==> src/rtl/core_pkg.sv <==
// core_pkg: types and constants shared by the front-end fetch logic.
// Holds the default datapath width, the canonical NOP encoding and the
// layout of one fetch-queue entry.
package core_pkg;

    // Default datapath / address width.
    localparam int XLEN_DEFAULT = 32;

    // addi x0, x0, 0: injected in place of an instruction fetched from a bad target.
    localparam logic [31:0] NOP_INSTR = 32'h0000_0013;

    // One decoded-side queue entry: fetch address, instruction word, misalign flag.
    typedef struct packed {
        logic [XLEN_DEFAULT-1:0] pc;
        logic [31:0]             instr;
        logic                    misalign;
    } fetch_entry_t;

    // Fetch sequencing state; HALT is only reachable when misalign checking is built in.
    typedef enum logic {
        FS_RUN  = 1'b0,
        FS_HALT = 1'b1
    } fetch_state_t;

endpackage

==> src/rtl/fetch_fifo.sv <==
// fetch_fifo: small synchronous FIFO with circular read/write pointers and an
// occupancy count. Used for both the instruction queue and the PC FIFO that
// pairs in-order memory responses with the address that requested them.
// clear has priority over pop; a push in the same cycle as clear lands in
// entry 0 so the FIFO restarts holding exactly that one word.
// DEPTH must be a power of two so the pointers wrap naturally.
module fetch_fifo #(
    parameter int DEPTH = 4,
    parameter int WIDTH = 32
) (
    input  logic                     clock,
    input  logic                     reset,
    input  logic                     clear,
    input  logic                     push,
    input  logic [WIDTH-1:0]         push_data,
    input  logic                     pop,
    output logic [WIDTH-1:0]         rd_data,
    output logic [$clog2(DEPTH):0]   count
);

    localparam int AW = $clog2(DEPTH);
    localparam int CW = AW + 1;

    logic [DEPTH-1:0][WIDTH-1:0] entries;
    logic [AW-1:0]               wr_ptr_reg;
    logic [AW-1:0]               rd_ptr_reg;
    logic [CW-1:0]               count_reg;
    logic                        push_ok;
    logic                        pop_ok;

    // A full FIFO refuses further pushes; an empty one ignores pops.
    assign push_ok = push & (clear | (count_reg != CW'(DEPTH)));
    assign pop_ok  = pop & ~clear & (count_reg != '0);

    genvar gi;
    generate
        for (gi = 0; gi < DEPTH; gi++) begin : g_entry
            logic [WIDTH-1:0] entry_reg;

            // Capture the pushed word in the slot the write pointer selects.
            always_ff @(posedge clock) begin
                if (reset) begin
                    entry_reg <= '0;
                end else if (push_ok && (clear ? (gi == 0) : (wr_ptr_reg == AW'(gi)))) begin
                    entry_reg <= push_data;
                end
            end

            assign entries[gi] = entry_reg;
        end
    endgenerate

    // Pointer and occupancy bookkeeping.
    always_ff @(posedge clock) begin
        if (reset) begin
            wr_ptr_reg <= '0;
            rd_ptr_reg <= '0;
            count_reg  <= '0;
        end else if (clear) begin
            wr_ptr_reg <= push_ok ? AW'(1) : '0;
            rd_ptr_reg <= '0;
            count_reg  <= push_ok ? CW'(1) : '0;
        end else begin
            if (push_ok) begin
                wr_ptr_reg <= wr_ptr_reg + AW'(1);
            end
            if (pop_ok) begin
                rd_ptr_reg <= rd_ptr_reg + AW'(1);
            end
            case ({push_ok, pop_ok})
                2'b10:   count_reg <= count_reg + CW'(1);
                2'b01:   count_reg <= count_reg - CW'(1);
                default: count_reg <= count_reg;
            endcase
        end
    end

    assign rd_data = entries[rd_ptr_reg];
    assign count   = count_reg;

endmodule

==> src/rtl/fetch_unit.sv <==
// fetch_unit: instruction fetch front end. Issues word-aligned requests to an
// in-order instruction memory under a credit rule (queued + in-flight never
// exceeds FQ_DEPTH), pairs each response with its PC and queues it for decode.
// A redirect flushes everything and discards the responses still in flight.
// Optional build macro FETCH_MISALIGN_CHK_EN: a redirect to a non-word-aligned
// target halts fetch and hands decode a single NOP entry flagged d_misalign;
// without it the low two target bits are simply ignored.
module fetch_unit
    import core_pkg::*;
#(
    parameter int              XLEN     = XLEN_DEFAULT,
    parameter logic [XLEN-1:0] RESET_PC = '0,
    parameter int              FQ_DEPTH = 4
) (
    input  logic            clock,
    input  logic            reset,
    output logic            imem_req_valid,
    output logic [XLEN-1:0] imem_req_addr,
    input  logic            imem_req_ready,
    input  logic            imem_resp_valid,
    input  logic [31:0]     imem_resp_data,
    input  logic            br_en,
    input  logic [XLEN-1:0] br_addr,
    output logic            d_valid,
    input  logic            d_ready,
    output logic [XLEN-1:0] d_pc,
    output logic [31:0]     d_instr
`ifdef FETCH_MISALIGN_CHK_EN
    ,
    output logic            d_misalign
`endif
);

    localparam int              CW           = $clog2(FQ_DEPTH) + 1;
    localparam logic [CW:0]     CREDIT_LIMIT = (CW + 1)'(FQ_DEPTH);
`ifdef FETCH_MISALIGN_CHK_EN
    localparam int              EW           = XLEN + 33;
`else
    localparam int              EW           = XLEN + 32;
`endif

    logic [XLEN-1:0] fetch_pc_reg;
    logic [CW-1:0]   outstanding_reg;
    logic [CW-1:0]   drop_cnt_reg;

    logic [CW-1:0]   q_count;
    logic [EW-1:0]   q_head;
    logic [EW-1:0]   q_push_data;
    logic            q_push;
    logic            q_pop;

    logic [CW-1:0]   pc_count;
    logic [XLEN-1:0] pc_head;

    logic [XLEN-1:0] br_target;
    logic            misalign_redirect;
    logic            halted;
    logic            credit_ok;
    logic            req_fire;
    logic            resp_live;

    // Fetch always restarts on a word boundary.
    assign br_target = br_addr & ~XLEN'(3);

`ifdef FETCH_MISALIGN_CHK_EN
    fetch_state_t state_reg;

    assign misalign_redirect = br_en & (br_addr[1:0] != 2'b00);
    assign halted            = (state_reg == FS_HALT);

    // Halt after a misaligned redirect; only another redirect resumes fetching.
    always_ff @(posedge clock) begin
        if (reset) begin
            state_reg <= FS_RUN;
        end else if (br_en) begin
            state_reg <= misalign_redirect ? FS_HALT : FS_RUN;
        end
    end
`else
    assign misalign_redirect = 1'b0;
    assign halted            = 1'b0;
`endif

    // Credit: every in-flight request already owns a queue slot.
    assign credit_ok      = (({1'b0, q_count} + {1'b0, outstanding_reg}) < CREDIT_LIMIT);
    assign imem_req_valid = ~reset & ~br_en & ~halted & credit_ok;
    assign imem_req_addr  = fetch_pc_reg;
    assign req_fire       = imem_req_valid & imem_req_ready;

    // A response is kept only if it belongs to a request issued after the last
    // redirect; the PC-FIFO occupancy check guards against a stray response.
    assign resp_live = imem_resp_valid & ~br_en & (drop_cnt_reg == '0) & (pc_count != '0);
    assign q_pop     = d_valid & d_ready & ~br_en;
    assign q_push    = resp_live | misalign_redirect;

`ifdef FETCH_MISALIGN_CHK_EN
    assign q_push_data = misalign_redirect ? {br_addr, NOP_INSTR, 1'b1}
                                           : {pc_head, imem_resp_data, 1'b0};
    assign {d_pc, d_instr, d_misalign} = q_head;
`else
    assign q_push_data = {pc_head, imem_resp_data};
    assign {d_pc, d_instr} = q_head;
`endif

    assign d_valid = (q_count != '0);

    // Fetch PC, in-flight request count and number of stale responses to discard.
    always_ff @(posedge clock) begin
        if (reset) begin
            fetch_pc_reg    <= RESET_PC;
            outstanding_reg <= '0;
            drop_cnt_reg    <= '0;
        end else begin
            if (br_en) begin
                fetch_pc_reg <= br_target;
                // Everything in flight is stale; a response arriving right now is
                // dropped on the spot and therefore not counted again.
                drop_cnt_reg <= outstanding_reg - CW'(imem_resp_valid);
            end else begin
                if (req_fire) begin
                    fetch_pc_reg <= fetch_pc_reg + XLEN'(4);
                end
                if (imem_resp_valid && (drop_cnt_reg != '0)) begin
                    drop_cnt_reg <= drop_cnt_reg - CW'(1);
                end
            end
            outstanding_reg <= outstanding_reg + CW'(req_fire) - CW'(imem_resp_valid);
        end
    end

    fetch_fifo #(
        .DEPTH (FQ_DEPTH),
        .WIDTH (EW)
    ) u_instr_q (
        .clock     (clock),
        .reset     (reset),
        .clear     (br_en),
        .push      (q_push),
        .push_data (q_push_data),
        .pop       (q_pop),
        .rd_data   (q_head),
        .count     (q_count)
    );

    fetch_fifo #(
        .DEPTH (FQ_DEPTH),
        .WIDTH (XLEN)
    ) u_pc_fifo (
        .clock     (clock),
        .reset     (reset),
        .clear     (br_en),
        .push      (req_fire),
        .push_data (fetch_pc_reg),
        .pop       (resp_live),
        .rd_data   (pc_head),
        .count     (pc_count)
    );

endmodule

==> config.mk <==
export PLATFORM = asap7
export DESIGN_NAME = fetch_unit
export DESIGN_NICKNAME = d
export VERILOG_FILES = /design/src/rtl/core_pkg.sv /design/src/rtl/fetch_fifo.sv /design/src/rtl/fetch_unit.sv
export SDC_FILE = /design/constraint.sdc
export NUM_CORES = 1
export LEC_CHECK = 0
export ABC_CLOCK_PERIOD_IN_PS = 630
export BUFFER_PORTS_ARGS = -buffer_cell BUFx2_ASAP7_75t_R
export CORE_MARGIN = 0.5
export CORE_UTILIZATION = 55
export CORNER = WC
export CTS_CLUSTER_DIAMETER = 5
export DETAILED_ROUTE_END_ITERATION = 7
export PLACE_DENSITY = 0.78
export SLEW_MARGIN = 20
export SYNTH_ARGS = -nofsm -noshare
export SYNTH_HDL_FRONTEND = slang
export SYNTH_SLANG_ARGS = --single-unit
==> constraint.sdc <==
# times in ps, capacitances in fF
create_clock -name clock -period 630 [get_ports clock]
set_input_delay 126 -clock clock [delete_from_list [all_inputs] [get_ports clock]]
set_output_delay 126 -clock clock [all_outputs]
set_load 0.5 [all_outputs]
Yosys cells after proc, flatten, opt, wreduce, memory -nomap -nowiden
Cells that the tools add are included.

word-level totals
  register bits = 436
  bits of input ports = 70
  logic and storage cells = 115

cells by class
  add/subtract/negate cells = 14
  $lt $le $gt $ge = 3
  equality and inequality tests = 12
  muxes and demuxes = 28
  bitwise operators = 18
  reductions and logical operators = 22

operators by type and width
  operator                                                               count
  64-bit binary-select mux with 2-bit select                             1
  32-bit 2-to-1 mux                                                      3
  32-bit binary-select mux with 2-bit select                             1
  64-bit 2-to-1 mux                                                      1
  32-bit by 3-bit adder with 32-bit output (second input constant)       1
  3-bit nonzero test                                                     5
  1-bit AND                                                              14
  2-bit == test (second input constant)                                  6
  1-bit 2-to-1 mux                                                       12
  3-bit 2-to-1 mux                                                       4
  3-bit case mux with 2 select lines                                     2
  1-bit logical AND                                                      9
  3-bit by 1-bit subtractor with 3-bit output (second input constant)    3
  2-bit by 1-bit adder with 2-bit output (second input constant)         4
  2-bit by 1-bit == test with 1-bit output (second input constant)       4
  2-bit 2-to-1 mux                                                       4
  2-bit nonzero test                                                     4
  3-bit by 1-bit adder with 3-bit output (second input constant)         2
  2-bit by 3-bit < comparator with 1-bit output (second input constant)  2
  3-bit inequality test (second input constant)                          2
  3-bit by 1-bit subtractor with 3-bit output                            2
  3-bit by 3-bit adder with 4-bit output                                 1
  2-bit logical NOT                                                      2
  4-bit by 3-bit < comparator with 1-bit output (second input constant)  1
  5 further kinds                                                        7

Depth between registers and ports, before layout
  depth after elaboration = 9
  gate-level depth with buffers = 12

Hierarchy
A second synthesis with hierarchy kept.

second synthesis, totals
  cells, all modules = 2840
  area total of the unflattened synthesis = 359.237 µm²

by module, submodules not included
  module                  times used  cells an instance  area each (µm²)
  fetch_fifo (u_instr_q)  1           1667               217.111
  fetch_fifo (u_pc_fifo)  1           862                106.696
  fetch_unit              1           311                35.429

Worst setup path before layout
OpenSTA, ideal clock, no wires.

  kind = input to register
  start point = in br_en
  end point = reg outstanding_reg[2]
  arrival time = 634.5 ps
  data required time = 601.9 ps
  setup slack = -32.6 ps
  cell stages on the path = 12
  buffers on the path = 4
  cells stage by stage = BUFx2 -> NOR2x1 -> AND4x1 -> BUFx3 -> BUFx4f -> BUFx2 -> XNOR2x2 -> OR2x2 -> FAx1 -> XNOR2x2 -> XNOR2x2 -> AND2x2

on the way
  cells in the longest elaborated chain, start to end = 6

ends and longest elaborated chain
  what                                         RTL line           source
  from (decl)                                  fetch_unit.sv:22   input logic br_en,
  1-bit inverter                               fetch_unit.sv:86   assign imem_req_valid = ~reset & ~br_en & ~halted & credit_ok;
  1-bit AND (2 in a row)                       fetch_unit.sv:86
  1-bit AND                                    fetch_unit.sv:88   assign req_fire = imem_req_valid & imem_req_ready;
  3-bit by 1-bit adder with 3-bit output       fetch_unit.sv:127  outstanding_reg <= outstanding_reg + CW'(req_fire) - CW'(imem_resp_valid);
  3-bit by 1-bit subtractor with 3-bit output  fetch_unit.sv:127
  to (signal assigned)                         fetch_unit.sv:127
  to (decl)                                    fetch_unit.sv:43   logic [CW-1:0] outstanding_reg;

Every way passes these cells.
A chain may end at the register's enable or synchronous reset.

Worst setup path after layout
  start point = reg u_instr_q.rd_ptr_reg[1]
  end point = out d_instr[29]

on the way
  cells in the longest elaborated chain, start to end = 2

ends and longest elaborated chain
  what                                        RTL line          source
  from (decl)                                 fetch_fifo.sv:26  logic [AW-1:0] rd_ptr_reg;
  from (signal assigned)                      fetch_fifo.sv:68  rd_ptr_reg <= rd_ptr_reg + AW'(1);
  64-bit binary-select mux with 2-bit select  fetch_fifo.sv:78  assign rd_data = entries[rd_ptr_reg];
  64-bit 2-to-1 mux (not written as such)     fetch_fifo.sv:78
  to (decl)                                   fetch_unit.sv:27  output logic [31:0] d_instr

Every way passes these cells. The select of a mux whose other input is x is not followed.

==> impl_metrics.csv <==
group,metric,value,unit
cts,clkLatencyLatePin,148,ps
synth,synthFlopType,"DFFHQNx1",
finish,drive_gt1_share,37.28,%
floorplan,rows,90,
timing,rsz0062_at_grt,"true",
drt,vias,21210,
power_and_ir_drop,fin_total_pwr,1.672,mW
global_routing,grt_overflow,0,
cts,root_buffer,"BUFx8",
drt,viasPerCell,7.962,
worst_setup_path,endpoint_kind,"primary output",
synth,synth_cells,2729,
worst_setup_path,critical_path_class,"register to primary output",
power_and_ir_drop,p_leak,4974,nW
global_routing,grt.total_usage,11.03,%
floorplan,core_area,595.7,µm²
placement,post-dp-hpwl,3882,µm
worst_setup_path,crit_path_frequent_cell,"BUFx12f",
global_routing,grt_pass1_vias,19180,
job,maxCapViolCount,0,
timing,fmax,1.618,GHz
worst_setup_path,cp-start-kind,"register",
timing,slew_viol_final,0,
placement,port_buffers,161,
drt,wirelength_m2,2421,µm
drt,drtIter0Drc,660,
drt,routed_wl,6075,µm
synth,yosysSeqAreaShare,36.69,%
worst_setup_path,crit_buf_inv,3,
timing,fin_crit_sh,98.13,%
timing,finalSetupViolations,0,
placement,globalplace.congestion,0.5478,
floorplan,dieArea,654.2,µm²
cts,cts_tree,"built",
finish,nets,2508,
cts,clk_pin_slew,18,ps
finish,antenna_cells,0,
timing,slew-limit-headroom,17.45,%
drt,drc_errors,0,
synth,yosysUniqueCellTypes,38,
drt,route.m4.wl,575,µm
finish,area_growth,0.4343,%
synth,ys_warn_count,1,
outcome,status,"complete, no violations",
cts,clock_path_buffers,3,
power_and_ir_drop,power.density,5009,nW/µm²
finish,fin_cells,2664,
global_routing,grt_pass1_wl,9541,µm
synth,postSynthAreaPerCell,0.1217,µm²
timing,fin_skew,17.25,ps
global_routing,grt_max_degree,110,
placement,post-place-cells,2553,
power_and_ir_drop,ir_drop,2.725,mV
worst_setup_path,crit_family,"buffers and inverters",
synth,synth_area,332.2,µm²
hold_path,worstHoldPathType,"primary input to register",
finish,largest_reg_flops,248,
worst_setup_path,critPathMaxFanout,36,
floorplan,die_width,25.58,µm
drt,wl_m3,2948,µm
worst_setup_path,critPathArrivalTime,492,ps
floorplan,die_y,25.58,µm
cts,numCtsBuffers,56,
cts,hold_buffers,0,
cts,cts_num_sinks,418,
timing,fin_crit,618.2,ps
cts,ctsHtreeMaxLevel,2,
floorplan,ios,168,
timing,worstMarginPinSlew,264.2,ps
worst_setup_path,crit_required,504,ps
worst_setup_path,slowest_delay,116,ps
drt,ant_nets,0,
drt,wl_per_cell,2.280,µm
synth,ys_seq_elements,418,
timing,hold_viol_final,0,
worst_setup_path,crit_slowest_cell,"DFFHQNx3",
floorplan,initial_utilization,55.77,%
drt,drt_pass1_iterations,4,
synth,async_reset_ff_share,0,%
finish,fill_cells,2804,
worst_setup_path,worstPathCellList,"BUFx12f > BUFx12f > NAND2x1 > OA211x2 > AO21x1 > BUFx2",
==> logic make-up after synthesis <==
group | after synthesis | share of synthesized area [%]
buffers and inverters | 840 | 18.71
AOI/OAI and AO/OA | 752 | 24.91
and+or+nand+nor | 702 | 18.89
DFF | 418 | 36.69
xor gates and xnor gates | 15 | 0.7328
adders and majority gates | 1 | 0.06144
other | 1 | 0.01316
==> cells in the mapped netlist, drive strengths merged, types with 10 or more instances <==
library cell / count / share of area (%)
BUF: 605 / 16
NAND2: 488 / 13
OA211: 453 / 16
DFFHQN: 418 / 37
INV: 235 / 3.1
AO21: 165 / 4.3
NOR2: 86 / 2.3
OA21: 62 / 1.9
OR3: 37 / 0.98
OAI21: 27 / 0.95
AND3: 20 / 0.53
AND2: 18 / 0.47
AO32: 16 / 0.56
OR4: 15 / 0.46
XNOR2: 12 / 0.59
AND4: 11 / 0.34
OR2: 11 / 0.29
AOI21: 10 / 0.35
==> metrics by stage <==
stage | hold WS [ps] | setup TNS [ps] | cell area, µm² | setup slack (ps) | utilization [%]
2_1_floorplan | 85.31 | 0 | 332.5 | 5.566 | -
3_3_place_gp | 92.98 | 0 | 306.0 | 24.83 | 51.36
3_5_place_dp | 92.79 | 0 | 306.0 | 16.62 | 51.36
4_1_cts | 17.23 | -0.5005 | 332.6 | -0.5005 | 55.82
5_1_grt | 14.71 | -13.35 | 333.7 | -3.818 | 56.01
6_report | 25.72 | 0 | 333.7 | 11.76 | 56.01
==> area by class of cell <==
| type | count | area (µm²) | share of cell area, % |
|---|---|---|---|
| Tie cell | 4 | 0.1750 | 0.05243 |
| Tap cell | 180 | 5.249 | 1.573 |
| Clock buffer | 81 | 22.31 | 6.685 |
| Multi-Input combinational cell | 1470 | 148.2 | 44.42 |
| Timing Repair inverter | 1 | 0.08748 | 0.02622 |
| Timing Repair Buffer | 251 | 21.62 | 6.480 |
| Inverter | 235 | 10.45 | 3.133 |
| Sequential cell | 418 | 122.0 | 36.55 |
| Clock inverter | 24 | 3.601 | 1.079 |
==> metal layers <==
metal	track usage (%)	vias to the layer above	share of wire (%)
M7	0	-	0
M6	0	0	0
M5	1.842	0	2.1
M4	2.425	166	9.5
M3	22.20	1189	49
M2	27.17	11650	40
M1	-	8201	-
==> cells in the final DEF (no fill, tap or decap), types with 8 or more instances in the layout <==
cell type and count:
NAND2x1 487, BUFx6f 21, OA211x2 453, OAI21x1 27, BUFx3 13, INVx1 231
BUFx16f 52, DFFHQNx1 415, BUFx4f 11, OR4x1 15, OA21x2 62, OR3x1 36
OR2x2 11, AO21x1 165, BUFx5 10, INVx5 9, AND4x1 11, AO22x1 8
XNOR2x2 10, AND2x2 18, BUFx2 203, AO32x1 16, AOI21x1 10, AND3x1 20
NOR2x1 86
==> repair_timing <==
action / 4_1_cts / 5_1_grt
gates cloned: 0 / 1
endpoints found under the setup margin: 60 / 46
setup buffers: 3 / 3
resized for setup: 11 / 21
==> power breakdown <==
| group | internal [mW] | switching [mW] | total (mW) |
|---|---|---|---|
| combinational | 0.0496 | 0.0482 | 0.101 |
| sequential | 0.640 | 0.0147 | 0.656 |
| clock | 0.605 | 0.309 | 0.915 |
==> worst paths after layout <==
path | from | to | slack, ps | cells past startpoint
worst max-delay path | u_instr_q.rd_ptr_reg[1] | d_instr[29] | 12 | 6
worst min-delay path | imem_req_ready | imem_req_addr[24] | 26 | 2
worst max register to register | u_instr_q.count[2] | imem_req_addr[18] | 40 | 7
worst min register to register | imem_req_addr[6] | u_pc_fifo.g_entry[3].entry_reg[6] | 92 | 1
Note: power is estimated with default switching activity, not from simulation.
